--- src/rtl/cim_pkg.sv ---
// Shared constants and FSM state type for the compute-in-memory input path.
// The shift-accumulator downstream uses CIM_BITS so both ends agree on slices per frame.
package cim_pkg;

    localparam int CIM_BITS   = 4;
    localparam int CIM_N_ROWS = 8;

    typedef enum logic {
        ST_IDLE  = 1'b0,
        ST_SLICE = 1'b1
    } slicer_state_t;

endpackage

--- src/rtl/slice_select.sv ---
// Combinational extraction of bit position pos_i from every BITS-wide row.
// Row r occupies data_i[r*BITS +: BITS]; its selected bit lands on bits_o[r].
module slice_select #(
    parameter int N_ROWS = 8,
    parameter int BITS   = 4,
    localparam int POS_W = (BITS > 1) ? $clog2(BITS) : 1
) (
    input  logic [N_ROWS*BITS-1:0] data_i,
    input  logic [POS_W-1:0]       pos_i,
    output logic [N_ROWS-1:0]      bits_o
);

    for (genvar r = 0; r < N_ROWS; r++) begin : g_row
        logic [BITS-1:0] row;
        assign row       = data_i[r*BITS +: BITS];
        assign bits_o[r] = row[pos_i];
    end

endmodule

--- src/rtl/input_bit_slicer.sv ---
// Serialises activation vectors into BITS wordline bit-slices, MSB first.
// One working and one pending register give back-to-back frames with no bubble.
module input_bit_slicer
    import cim_pkg::*;
#(
    parameter int N_ROWS = CIM_N_ROWS,
    parameter int BITS   = CIM_BITS,
    localparam int IDX_W = (BITS > 1) ? $clog2(BITS) : 1
) (
    input  logic                   clk,
    input  logic                   rst,
    input  logic                   in_valid,
    input  logic [N_ROWS*BITS-1:0] in_data,
    output logic                   in_ready,
    output logic [N_ROWS-1:0]      wl_bits,
    output logic                   slice_valid,
    output logic [IDX_W-1:0]       slice_idx,
    output logic                   slice_last,
    output logic                   slice_zero,
    output logic                   dbg_state
);

    localparam int                 VEC_W   = N_ROWS * BITS;
    localparam logic [IDX_W-1:0]   LSB_IDX = IDX_W'(BITS - 1);

    // Handshake: a vector moves only on a cycle where in_valid and in_ready are
    // both high; in_ready depends on registers only, so the producer may use it
    // to decide in_valid without forming a loop.

    slicer_state_t       state_q, state_d;
    logic [VEC_W-1:0]    work_q, work_d;
    logic [VEC_W-1:0]    pend_q, pend_d;
    logic                pend_full_q, pend_full_d;
    logic [IDX_W-1:0]    idx_q, idx_d;
    logic [N_ROWS-1:0]   wl_q, wl_d;
    logic                valid_q, valid_d;
    logic                last_q, last_d;
    logic                zero_q, zero_d;

    logic                accept;
    logic                lsb_cycle;
    logic [IDX_W-1:0]    pos_d;
    logic [N_ROWS-1:0]   sel_bits;

    assign in_ready  = ~pend_full_q;
    assign accept    = in_valid & ~pend_full_q;
    assign lsb_cycle = (state_q == ST_SLICE) && (idx_q == LSB_IDX);

    always_ff @(posedge clk) begin
        if (!rst) begin
            state_q     <= ST_IDLE;
            work_q      <= '0;
            pend_q      <= '0;
            pend_full_q <= 1'b0;
            idx_q       <= '0;
            wl_q        <= '0;
            valid_q     <= 1'b0;
            last_q      <= 1'b0;
            zero_q      <= 1'b0;
        end else begin
            state_q     <= state_d;
            work_q      <= work_d;
            pend_q      <= pend_d;
            pend_full_q <= pend_full_d;
            idx_q       <= idx_d;
            wl_q        <= wl_d;
            valid_q     <= valid_d;
            last_q      <= last_d;
            zero_q      <= zero_d;
        end
    end

    always_comb begin
        state_d     = state_q;
        work_d      = work_q;
        pend_d      = pend_q;
        pend_full_d = pend_full_q;
        idx_d       = idx_q;
        unique case (state_q)
            ST_IDLE: begin
                idx_d = '0;
                if (accept) begin
                    work_d  = in_data;
                    state_d = ST_SLICE;
                end
            end
            ST_SLICE: begin
                if (!lsb_cycle) begin
                    idx_d = idx_q + 1'b1;
                    if (accept) begin
                        pend_d      = in_data;
                        pend_full_d = 1'b1;
                    end
                end else if (pend_full_q) begin
                    work_d      = pend_q;
                    pend_d      = '0;
                    pend_full_d = 1'b0;
                    idx_d       = '0;
                end else if (accept) begin
                    work_d = in_data;
                    idx_d  = '0;
                end else begin
                    idx_d   = '0;
                    state_d = ST_IDLE;
                end
            end
            default: state_d = ST_IDLE;
        endcase
    end

    // Slice outputs are computed from next-state values and flopped, so the
    // first slice appears the cycle right after the working register loads.
    slice_select #(
        .N_ROWS (N_ROWS),
        .BITS   (BITS)
    ) u_slice_select (
        .data_i (work_d),
        .pos_i  (pos_d),
        .bits_o (sel_bits)
    );

    always_comb begin
        pos_d   = LSB_IDX - idx_d;
        valid_d = (state_d == ST_SLICE);
        wl_d    = valid_d ? sel_bits : '0;
        last_d  = valid_d && (idx_d == LSB_IDX);
        zero_d  = valid_d && (sel_bits == '0);
    end

    assign wl_bits     = wl_q;
    assign slice_valid = valid_q;
    assign slice_idx   = idx_q;
    assign slice_last  = last_q;
    assign slice_zero  = zero_q;
    assign dbg_state   = state_q;

endmodule
--- config.mk ---
export PLATFORM = ihp-sg13g2
export DESIGN_NAME = input_bit_slicer
export DESIGN_NICKNAME = d
export VERILOG_FILES = /design/src/rtl/cim_pkg.sv /design/src/rtl/slice_select.sv /design/src/rtl/input_bit_slicer.sv
export SDC_FILE = /design/constraint.sdc
export NUM_CORES = 1
export LEC_CHECK = 0
export BUFFER_PORTS_ARGS = -buffer_cell sg13g2_buf_2
export CAP_MARGIN = 20
export CORE_MARGIN = 17
export CORE_UTILIZATION = 30
export CTS_BUF_LIST = sg13g2_buf_4
export DETAILED_ROUTE_END_ITERATION = 12
export PLACE_DENSITY = 0.44
export SYNTH_ARGS = -nofsm -noshare
export SYNTH_HDL_FRONTEND = slang
export SYNTH_SLANG_ARGS = --single-unit
--- constraint.sdc ---
create_clock -name clk -period 1.44 [get_ports clk]
set_input_delay 0.288 -clock clk [delete_from_list [all_inputs] [get_ports clk]]
set_output_delay 0.288 -clock clk [all_outputs]
set_load 0.02 [all_outputs]
* Word-level counts from Yosys, hierarchy flattened
Cells that the tools add are included.
Widths: inputs -> output; s select.
** Storage, ports and cells
- Register bits :: 78
- Latch bits :: 0
- Memory bits (writable) :: 0
- Memory bits (read-only) :: 0
- Bits of input ports :: 35
- Output and inout bits :: 15
- Word-level logic and storage cells :: 56
- Memories :: 0
** Cells by class
- Add/subtract/negate cells :: 2
- $mul :: 0
- Div/mod/pow operators :: 0
- Order comparisons :: 1
- Eq/ne operators :: 3
- Shift operators :: 0
- Muxes and demuxes :: 31
- Bitwise operators :: 3
- Reduce and logical (&&, ||, !) cells :: 8
** Operators by type and width (count)
- $mux 32 :: 6
- $pmux 32 s2 :: 1
- $bmux 1 s2 :: 8
- $mux 1 :: 13
- $logic_not 8->1 :: 1
- $eq 2x2->1 const B :: 2
- $pmux 2 s2 :: 1
- $reduce_and 2->1 :: 2
- $logic_and 1x1->1 :: 3
- $lt 2x3->1 const B :: 1
- $reduce_and 3->1 :: 1
- $add 2x1->2 const B :: 1
- $mux 2 :: 1
- $ne 2x2->1 const B :: 1
- $not 1->1 :: 2
- $pmux 1 s2 :: 1
- $reduce_bool 2->1 :: 1
- $sub 2x2->2 const A :: 1
- $and 1x1->1 :: 1

* Logic depth before layout (Yosys ltp)
Gate-level depths: netlist of the first run.
- Word-level depth :: 10
- Gate-level depth with buffers :: 9
- Gate-level depth less buffers :: 6

* Modules after synthesis
Synthesis of the first run repeated with hierarchy kept, for this count alone.
** Unflattened totals
- Cell total of the unflattened synthesis :: 446
- Area total of the unflattened synthesis :: 7702.7 sq um
** By module, submodules not included
- input_bit_slicer :: times used 1, cells an instance 436, area an instance 7343.5 sq um
- slice_select :: times used 1, cells an instance 10, area an instance 359.3 sq um

* Worst setup path before layout of the first run
OpenSTA, ideal clock, no wires.
- Path kind :: register to register
- From :: register idx_q[1] (netlist: slice_idx[1])
- To :: register zero_q (netlist: slice_zero)
- Library setup time :: 120 ps
- Data arrival time :: 1192 ps
- Data required time :: 1320 ps
- Setup slack :: 128 ps
- Cell stages (with the launch flop) :: 9
- Clock period less this slack :: 1312 ps
- Cell sequence :: dfrbpq_1 -> buf_8 -> nand2_2 -> buf_8 -> o21ai_1 -> nand3_1 -> a21o_1 -> nor3_2 -> and4_1
** Between the ends
- Cells in the longest elaborated chain, start to end :: 9
** RTL lines
- start: declaration :: RTL line input_bit_slicer.sv:34 : logic [IDX_W-1:0] idx_q, idx_d;
- start signal: assignment :: RTL line input_bit_slicer.sv:65 : idx_q <= idx_d;
- parallel branches: the longest is 8 deep, another holds $add 2x1->2
- $logic_and 1x1->1 (*) :: RTL line input_bit_slicer.sv:127 : zero_d = valid_d && (sel_bits == '0);
- end signal: assignment :: RTL line input_bit_slicer.sv:69 : zero_q <= zero_d;
- end: declaration :: RTL line input_bit_slicer.sv:38 : logic zero_q, zero_d;
Mark *: on every way between the ends. The select of a mux whose other input is x is not followed.
A chain may end at the register's enable or synchronous reset.

* Worst setup path in the final report of the first run
- From :: register idx_q[0] (netlist: slice_idx[0])
- To :: register wl_q[3] (netlist: wl_bits[3])
** Between the ends
- Cells in the longest elaborated chain, start to end :: 7
** RTL lines
- parallel branches: the longest is 7 deep, another holds $add 2x1->2
- end signal: assignment :: RTL line input_bit_slicer.sv:66 : wl_q <= wl_d;
- end: declaration :: RTL line input_bit_slicer.sv:35 : logic [N_ROWS-1:0] wl_q, wl_d;
Several ways; the timed one is not identified. The select of a mux whose other input is x is not followed.

==> flow_summary.json, run 1 <==
{
  "critPathMostFrequentCell": "buf_1",
  "skew_ns": 0.00951,
  "maxCapViolCount": 0,
  "yosys_register_bits": 78,
  "rrSetupSlack_ns": 0.07,
  "dieArea_um2": 39100,
  "overflow": 0,
  "clk_latency_ns": 0.31,
  "critPathMaxStageDelay_ns": 0.22,
  "stdcell_count": 696,
  "arrival_ns": 1.54,
  "die_y_um": 198,
  "drt-pass1-iter-count": 4,
  "drv_slew": 0,
  "drc": 0,
  "grt_util_all_layers_pct": 6.73,
  "yosysWarnings": 1,
  "setup_viol": 0,
  "fin_crit_ns": 1.37,
  "peakVddDrop_uv": 2820,
  "cp-end-kind": "register",
  "gp_congestion": 0.465,
  "numPortBuffers": 49,
  "nWellTaps": 0,
  "finalNetCount": 731,
  "holdCritPathClass": "input pin to register",
  "hold_viol_final": 0,
  "crit_buf_inv": 4,
  "critPathKind": "register to register",
  "core-area_um2": 25900,
  "holdWs_ns": 0.169,
  "numCtsBuffers": 17,
  "grt_antenna_before_repair": 0,
  "reg2reg_to": "wl_bits[3]$_SDFF_PN0_",
  "tightest_slew_ns": 0.224,
  "hpwl_um": 14800,
  "clockBufferDepth": 2,
  "initial_core_util_pct": 31.1,
  "yosysSeqAreaShare_pct": 47.5,
  "final_layout_size_suffix_gt1_share_pct": 14.1,
  "grt_pass1_vias": 4311,
  "clkSinkCount": 78,
  "status": "finished, violations left",
  "vias": 4103,
  "power_density_nw_per_um2": 484,
  "startpoint_type": "register",
  "layout_commonest_cell": "buf_1",
  "path_clk_slew_ns": 0.05,
  "violations": "fanout limit",
  "htreeDepth": 4,
  "pin_count": 50,
  "final_antenna_net_count": 0,
  "hp-start": "in_data[15]",
  "timing.fmax_ghz": 0.731,
  "power_uw": 4700,
  "slew_headroom_pct": 91.1,
  "drv_fanout": 1,
  "grt_max_degree": 17,
  "routedWlPerCell_um": 26.9,
  "wl_um": 18800,
  "chipWidth_um": 198,
  "dp_cells": 672,
  "syn_inst": 496,
  "area_growth_pct": 20.8,
  "r2r_start": "slice_idx[0]$_SDFF_PN0_",
  "cts_tree": "built",
  "required_ns": 1.62,
  "final_cell_mix": "buf_1 (88), tiehi (78), dfrbpq_1 (74)",
  "rows": 42,
  "drtIter0Drc": 233,
  "power_leakage_uw": 1.04,
  "critical_path.top_delay_family": "buffers and inverters",
  "min_to": "work_q[15]$_SDFF_PN0_",
  "n_antenna_cell": 0,
  "worstPathCellList": "buf_1, and4_1, buf_8, and2_1, a221oi_1, o21ai_1, buf_1, buf_1, nor2b_1",
  "grt_pass1_wl_um": 29600,
  "vias_per_cell": 5.90,
  "hold_depth": 3,
  "synth_cell_type_count": 30,
  "min_period_over_period_pct": 95.0,
  "cp_max_fo": 8,
  "reg2reg_depth": 9,
  "rsz0062_at_grt": "false",
  "netlist_area_um2": 8050,
  "syn_area_per_cell_um2": 16.2,
  "cts-root-buf": "buf_4",
  "cpMaxStageDelayCell": "dfrbpq_2"
}
-- cell usage after synthesis --
cell,instances,share of area (%)
nand2b_1,10,1.1
nor3_1,3,0.34
nor3_2,1,0.20
buf_4,3,0.54
inv_2,1,0.090
nand4_1,34,4.6
o21ai_1,45,5.1
and3_1,8,1.3
a21oi_1,64,7.2
nor4_1,1,0.14
dfrbpq_1,78,47
and4_1,2,0.36
nor2_1,22,2.0
buf_8,6,1.8
buf_2,4,0.45
a21o_1,1,0.16
nand3_1,10,1.1
mux2_1,30,6.8
nand2_1,48,4.3
a221oi_1,26,4.7
nor2_2,1,0.14
inv_1,7,0.47
nand2_2,1,0.14
a22oi_1,8,1.1
nor2b_1,15,1.7
buf_1,41,3.7
tiehi,1,0.090
xnor2_1,1,0.18
nand3b_1,2,0.32
and2_1,22,2.5
-- registers in the layout, summed over array words and instances (netlist names) --
signal and cells:
slice_zero 1, work_q 32, slice_idx 2, pend_q 32, slice_valid 1, wl_bits 8
pend_full_q 1, slice_last 1
-- final cells by class --
class	instances	area [µm²]
Clock inverter	2	10.9
Inverter	8	45.4
Tie cell	78	566
Clock buffer	17	247
Fill cell	1721	16200
Sequential cell	78	3830
Timing Repair Buffer	158	1350
Multi-Input combinational cell	355	3670
-- timing repair --
action / CTS / global route
resized for setup: 1 / 9
setup buffers: 0 / 5
setup endpoints to repair: 1 / 16
hold buffers: 0 / 0
pin swaps: 0 / 4
-- routing by layer --
metal | vias up | routed length, µm | track usage, %
Metal1 | 2178 | - | -
Metal2 | 1851 | 9650 | 16.2
Metal3 | 74 | 8720 | 11.2
Metal4 | 0 | 388 | 0.0905
Metal5 | - | 0 | 0
-- worst min-delay path: stages --
cell	delay, ns
buf_2	0.07
nand2_1	0.03
a21oi_1	0.05
-- cells by family (layout without fill, tap and decap cells) --
| family | count (synthesis) | after routing | share of synthesized area [%] |
|---|---|---|---|
| muxes | 30 | 30 | 6.77 |
| other | 1 | 78 | 0.0902 |
| xor gates and xnor gates | 1 | 1 | 0.180 |
| and+or+nand+nor | 180 | 180 | 20.2 |
| AOI/OAI and AO/OA | 144 | 144 | 18.2 |
| DFF | 78 | 78 | 47.5 |
| buffers and inverters | 62 | 185 | 7.01 |
-- power by group --
group          switching [µW]  internal, µW
sequential               57.4          3090
combinational             338           265
clock                     520           434
total                     915          3790
-- metrics by stage --
step           utilization, %  worst slack, ns  cell area (µm²)  setup TNS (ns)
2_1_floorplan               -            0.128             8600               0
3_3_place_gp             36.3          0.00585             9390               0
3_5_place_dp             36.3          -0.0110             9390         -0.0110
4_1_cts                  37.3          0.00120             9650               0
5_1_grt                  37.5          0.00297             9720               0
6_report                 37.5           0.0720             9720               0
-- worst max-delay path by stage --
stage                             from  slack (ns)                     to  depth (start not counted)
2_1_floorplan  slice_idx[1]$_SDFF_PN0_        0.13  slice_zero$_SDFF_PN0_                          8
3_3_place_gp                  in_valid       0.006  slice_zero$_SDFF_PN0_                          8
3_5_place_dp                  in_valid       -0.01  slice_zero$_SDFF_PN0_                          8
4_1_cts         slice_valid$_SDFF_PN0_       0.001  slice_zero$_SDFF_PN0_                          7
5_1_grt         slice_valid$_SDFF_PN0_       0.003  slice_zero$_SDFF_PN0_                          7
6_report       slice_idx[0]$_SDFF_PN0_        0.07  wl_bits[3]$_SDFF_PN0_                          9
No activity file was read; power rests on OpenSTA's default activity.
==> run 2, diff against run 1 <==
--- a/config.mk
+++ b/config.mk
@@ -12,6 +12,9 @@
 export CTS_BUF_LIST = sg13g2_buf_4
 export DETAILED_ROUTE_END_ITERATION = 12
 export PLACE_DENSITY = 0.44
+export RECOVER_POWER = 100
+export SLEW_MARGIN = 20
 export SYNTH_ARGS = -nofsm -noshare
 export SYNTH_HDL_FRONTEND = slang
 export SYNTH_SLANG_ARGS = --single-unit
+export TNS_END_PERCENT = 100
==> run 2 against run 1 <==
Effect of this change:
- the flow still finishes with violations (fanout limit)
- via count shrank 0.22%
- combinational power is 1% lower
- core utilization fell by 0.19 points
- first-iteration DRC count fell by 14%
- cell count stayed put
- sequential power is essentially flat
- sequential share of layout area rose by 0.20 points
- critical path type unchanged
- critical endpoint unchanged
==> flow_summary.json, run 2 (synthesized netlist as in run 1, its figures left out) <==
{
  "status": "finished, violations left",
  "violations": "fanout limit",
  "gp_congestion": 0.465,
  "critPathKind": "register to register",
  "pin_count": 50,
  "vias_per_cell": 5.88,
  "power_uw": 4690,
  "min_to": "work_q[15]$_SDFF_PN0_",
  "finalNetCount": 731,
  "cp_max_fo": 8,
  "wl_um": 18800,
  "drt-pass1-iter-count": 4,
  "layout_commonest_cell": "buf_1",
  "wl_metal3_um": 8720,
  "regArea_um2": 3830,
  "hold_viol_final": 0,
  "multi_input_area_um2": 3670,
  "cp-end-kind": "register",
  "power_leakage_uw": 1.04,
  "drc": 0,
  "clk_latency_ns": 0.31,
  "htreeDepth": 4,
  "rrSetupSlack_ns": 0.07,
  "required_ns": 1.62,
  "initial_core_util_pct": 31.1,
  "area_growth_pct": 20.2,
  "peakVddDrop_uv": 3790,
  "holdWs_ns": 0.169,
  "reg2reg_depth": 9,
  "clkPwrFrac_pct": 20.3,
  "combPwrFrac_pct": 12.7,
  "timing.fmax_ghz": 0.731,
  "maxCapViolCount": 0,
  "hp-start": "in_data[15]",
  "p_int_uw": 3780,
  "final_antenna_net_count": 0,
  "drtIter0Drc": 200,
  "grt_util_all_layers_pct": 6.73,
  "numCtsBuffers": 17,
  "hpwl_um": 14800,
  "nWellTaps": 0,
  "rows": 42,
  "clkSinkCount": 78,
  "dieArea_um2": 39100,
  "reg2reg_to": "wl_bits[3]$_SDFF_PN0_",
  "overflow": 0,
  "power_density_nw_per_um2": 485,
  "netSwitchingFraction_pct": 19.5,
  "drv_slew": 0,
  "routedWlPerCell_um": 26.9,
  "chipWidth_um": 198,
  "numPortBuffers": 49,
  "cts_tree": "built",
  "die_y_um": 198,
  "grt_antenna_before_repair": 0,
  "finish.instance_area_um2": 9670,
  "grt_pass1_vias": 4311,
  "r2r_start": "slice_idx[0]$_SDFF_PN0_",
  "startpoint_type": "register",
  "clockBufferDepth": 2,
  "fill_cells": 1727,
  "cts-root-buf": "buf_4",
  "wl_metal4_um": 448,
  "vias": 4094,
  "grt_pass1_wl_um": 29600,
  "arrival_ns": 1.54,
  "holdCritPathClass": "input pin to register",
  "final_cell_mix": "buf_1 (104), tiehi (78), dfrbpq_1 (74)",
  "min_period_over_period_pct": 94.9,
  "grt_max_degree": 17,
  "rsz0062_at_grt": "false",
  "tightest_slew_ns": 0.215,
  "seqPwrFrac_pct": 67.0,
  "drv_fanout": 1,
  "skew_ns": 0.00872,
  "slew_headroom_pct": 91.4,
  "path_clk_slew_ns": 0.05,
  "switching_power_uw": 912,
  "drt-metal2-wl_um": 9580,
  "core-area_um2": 25900,
  "setup_viol": 0,
  "n_antenna_cell": 0,
  "fin_crit_ns": 1.37,
  "post-route-util_pct": 37.3,
  "final_layout_size_suffix_gt1_share_pct": 11.5,
  "dpl_cell_area_um2": 9390,
  "hold_depth": 3
}
-- run 2: worst max-delay path, cell delays in order (launching register included) --
cell      delay [ns]
dfrbpq_2        0.22
buf_1           0.10
and4_1          0.21
buf_8           0.11
and2_1          0.09
a221oi_1        0.05
o21ai_1         0.20
buf_1           0.11
buf_1           0.07
nor2b_1         0.09
-- run 2: area by class of cell --
cell class | instances | area share, %
clock buffer | 17 | 2.55
clock inverter | 2 | 0.113
inverter | 8 | 0.450
multi-input combinational | 355 | 37.9
sequential | 78 | 39.6
tie | 78 | 5.85
timing repair buffer | 158 | 13.5
-- run 2: what timing repair did --
| action | in CTS | in global routing |
|---|---|---|
| hold buffers | 0 | 0 |
| pin swaps | 0 | 4 |
| setup buffers | 0 | 5 |
| gates resized for setup | 1 | 9 |
| endpoints found under the setup margin | 1 | 16 |
-- run 2: per-stage QoR --
step	cells	setup slack [ns]	TNS, ns
final	696	0.0727	0
after global routing	696	0.00298	0
after CTS	691	0.00120	0
after detailed placement	672	-0.0110	-0.0110
after global placement	672	0.00585	0
after floorplan	573	0.128	0
-- run 2: layer usage --
layer   global-route usage [%]  vias to the layer above  share of wire, %
Metal5                       0                        -                 0
Metal2                    16.2                     1846                51
Metal1                       -                     2176                 -
Metal3                    11.2                       72                46
Metal4                  0.0905                        0               2.4
-- run 2: how the worst max path moves through the flow --
| stage | start | endpoint | slack, ns |
|---|---|---|---|
| 2_1_floorplan | slice_idx[1]$_SDFF_PN0_ | slice_zero$_SDFF_PN0_ | 0.13 |
| 3_3_place_gp | in_valid | slice_zero$_SDFF_PN0_ | 0.006 |
| 3_5_place_dp | in_valid | slice_zero$_SDFF_PN0_ | -0.01 |
| 4_1_cts | slice_valid$_SDFF_PN0_ | slice_zero$_SDFF_PN0_ | 0.001 |
| 5_1_grt | slice_valid$_SDFF_PN0_ | slice_zero$_SDFF_PN0_ | 0.003 |
| 6_report | slice_idx[0]$_SDFF_PN0_ | wl_bits[3]$_SDFF_PN0_ | 0.07 |
-- run 2: power by group through the flow --
stage | clock, µW | sequential (µW) | combinational, µW
6_report | 953 | 3140 | 594
3_3_place_gp | 0 | 3180 | 596
3_5_place_dp | 0 | 3180 | 599
5_1_grt | 1100 | 3150 | 670
2_1_floorplan | 0 | 3170 | 383
4_1_cts | 998 | 3140 | 601
==> run 3, diff against run 2 <==
--- a/config.mk
+++ b/config.mk
@@ -7,6 +7,7 @@
 export LEC_CHECK = 0
 export BUFFER_PORTS_ARGS = -buffer_cell sg13g2_buf_2
 export CAP_MARGIN = 20
+export CORE_ASPECT_RATIO = 0.8
 export CORE_MARGIN = 17
 export CORE_UTILIZATION = 30
 export CTS_BUF_LIST = sg13g2_buf_4
==> run 3 against run 2 <==
Effect of this change:
- the run still ends with fanout limit unresolved
- clock power increased by 1%
- die area increased by 0.17%
- critical path depth decreased by 2
- non-clock buffer count decreased by 3
- sequential power about the same
- core utilization increased by 0.050 points
- critical path type unchanged
==> flow_summary.json, run 3 (synthesized netlist as in run 1, its figures left out) <==
{
  "status": "finished, violations left",
  "violations": "fanout limit",
  "clkSinkCount": 78,
  "rows": 38,
  "wl_um": 19500,
  "clk_latency_ns": 0.30,
  "maxCapViolCount": 0,
  "slew_headroom_pct": 87.6,
  "cp_max_fo": 8,
  "reg2reg_depth": 7,
  "rsz0062_at_grt": "true",
  "power_density_nw_per_um2": 484,
  "path_clk_slew_ns": 0.05,
  "post-route-util_pct": 37.4,
  "cpMaxStageDelayCell": "dfrbpq_2",
  "min_period_over_period_pct": 93.8,
  "setup_viol": 0,
  "critPathMaxStageDelay_ns": 0.26,
  "peakVddDrop_uv": 7030,
  "wl_metal3_um": 9510,
  "drt-pass1-iter-count": 4,
  "numCtsBuffers": 17,
  "overflow": 0,
  "finalNetCount": 728,
  "numPortBuffers": 49,
  "drt-metal2-wl_um": 9620,
  "n_antenna_cell": 0,
  "fin_crit_ns": 1.35,
  "drc": 0,
  "die_y_um": 180,
  "wl_metal4_um": 352,
  "drtIter0Drc": 194,
  "path_depth": 7,
  "worstPathCellList": "mux2_1, o21ai_1, buf_8, a221oi_1, o21ai_1, nor4_2, and4_1",
  "grt_antenna_before_repair": 0,
  "final_antenna_net_count": 0,
  "dieArea_um2": 39200,
  "cts_tree": "built",
  "holdCritPathClass": "input pin to register",
  "pin_count": 50,
  "required_ns": 1.62,
  "cp-end-kind": "register",
  "hold_depth": 3,
  "grt_pass1_wl_um": 30400,
  "holdBufCountCts": 0,
  "area_growth_pct": 21.7,
  "hold_viol_final": 0,
  "clockBufferDepth": 2,
  "vias_per_cell": 5.95,
  "drv_fanout": 1,
  "core-area_um2": 26200,
  "final_cell_mix": "buf_1 (89), tiehi (78), dfrbpq_1 (74)",
  "grt_max_degree": 17,
  "critPathKind": "register to register",
  "arrival_ns": 1.53,
  "htreeDepth": 4,
  "gp_congestion": 0.472,
  "grt_pass1_vias": 4328,
  "nWellTaps": 0,
  "initial_core_util_pct": 30.7,
  "crit_buf_inv": 1,
  "power_leakage_uw": 1.05,
  "hpwl_um": 15000,
  "tightest_slew_ns": 0.311,
  "grt_util_all_layers_pct": 6.80,
  "drv_slew": 0,
  "skew_ns": 0.00739,
  "final_layout_size_suffix_gt1_share_pct": 13.6,
  "critical_path.top_delay_family": "compound AO/OA/AOI/OAI gates",
  "routedWlPerCell_um": 28.1,
  "critPathMostFrequentCell": "o21ai_1",
  "chipWidth_um": 217,
  "startpoint_type": "register",
  "power_uw": 4740,
  "timing.fmax_ghz": 0.740,
  "layout_commonest_cell": "buf_1",
  "cts-root-buf": "buf_4",
  "vias": 4125
}
## run 3: cell count changes in the layout (fill, tap and decap cells not counted), moves of 2 or more
cell / previous run / this run
buf_2: 49 / 51
buf_4: 18 / 21
buf_8: 4 / 11
buf_1: 104 / 89
## run 3: area by class of cell
cell class | count | area (µm²)
inverter | 8 | 45.4
sequential | 78 | 3830
multi-input combinational | 355 | 3670
tie | 78 | 566
clock buffer | 17 | 247
clock inverter | 2 | 10.9
timing repair buffer | 155 | 1430
fill | 1738 | 16400
## run 3: power by group
group	internal [µW]	switching, µW
sequential	3090	59.5
clock	434	528
combinational	285	349
total	3810	936
## run 3: what timing repair did
action / in CTS / in global routing
pin swaps: 1 / 9
endpoints found under the setup margin: 9 / 15
setup buffers: 1 / 5
resized for setup: 1 / 16
## run 3: worst paths after layout
check,endpoint,slack [ns],from
setup / recovery,slice_zero$_SDFF_PN0_,0.09,slice_valid$_SDFF_PN0_
hold reg to reg,pend_q[29]$_SDFFE_PN0P_,0.30,pend_q[29]$_SDFFE_PN0P_
setup reg to reg,slice_zero$_SDFF_PN0_,0.09,slice_valid$_SDFF_PN0_
hold / removal,work_q[15]$_SDFF_PN0_,0.18,in_data[15]
## run 3: per-stage QoR
stage / cells / setup slack (ns) / hold slack, ns / TNS (ns) / area [µm²]
2_1_floorplan: 573 / 0.128 / 0.271 / 0 / 8600
3_3_place_gp: 668 / -0.0550 / 0.285 / -0.409 / 9440
3_5_place_dp: 668 / -0.0739 / 0.287 / -0.411 / 9440
4_1_cts: 688 / 0.000549 / 0.159 / 0 / 9700
5_1_grt: 693 / -0.00870 / 0.144 / -0.00870 / 9790
6_report: 693 / 0.0886 / 0.179 / 0 / 9790
## run 3: routing by layer
layer	part of all wire [%]	GRT usage, %
Metal2	49	15.6
Metal3	49	12.0
Metal4	1.8	0
Metal5	0	0
## run 3: worst min-delay path, cell delays in order
cell,delay (ns)
buf_2,0.07
nand2_1,0.03
a21oi_1,0.05
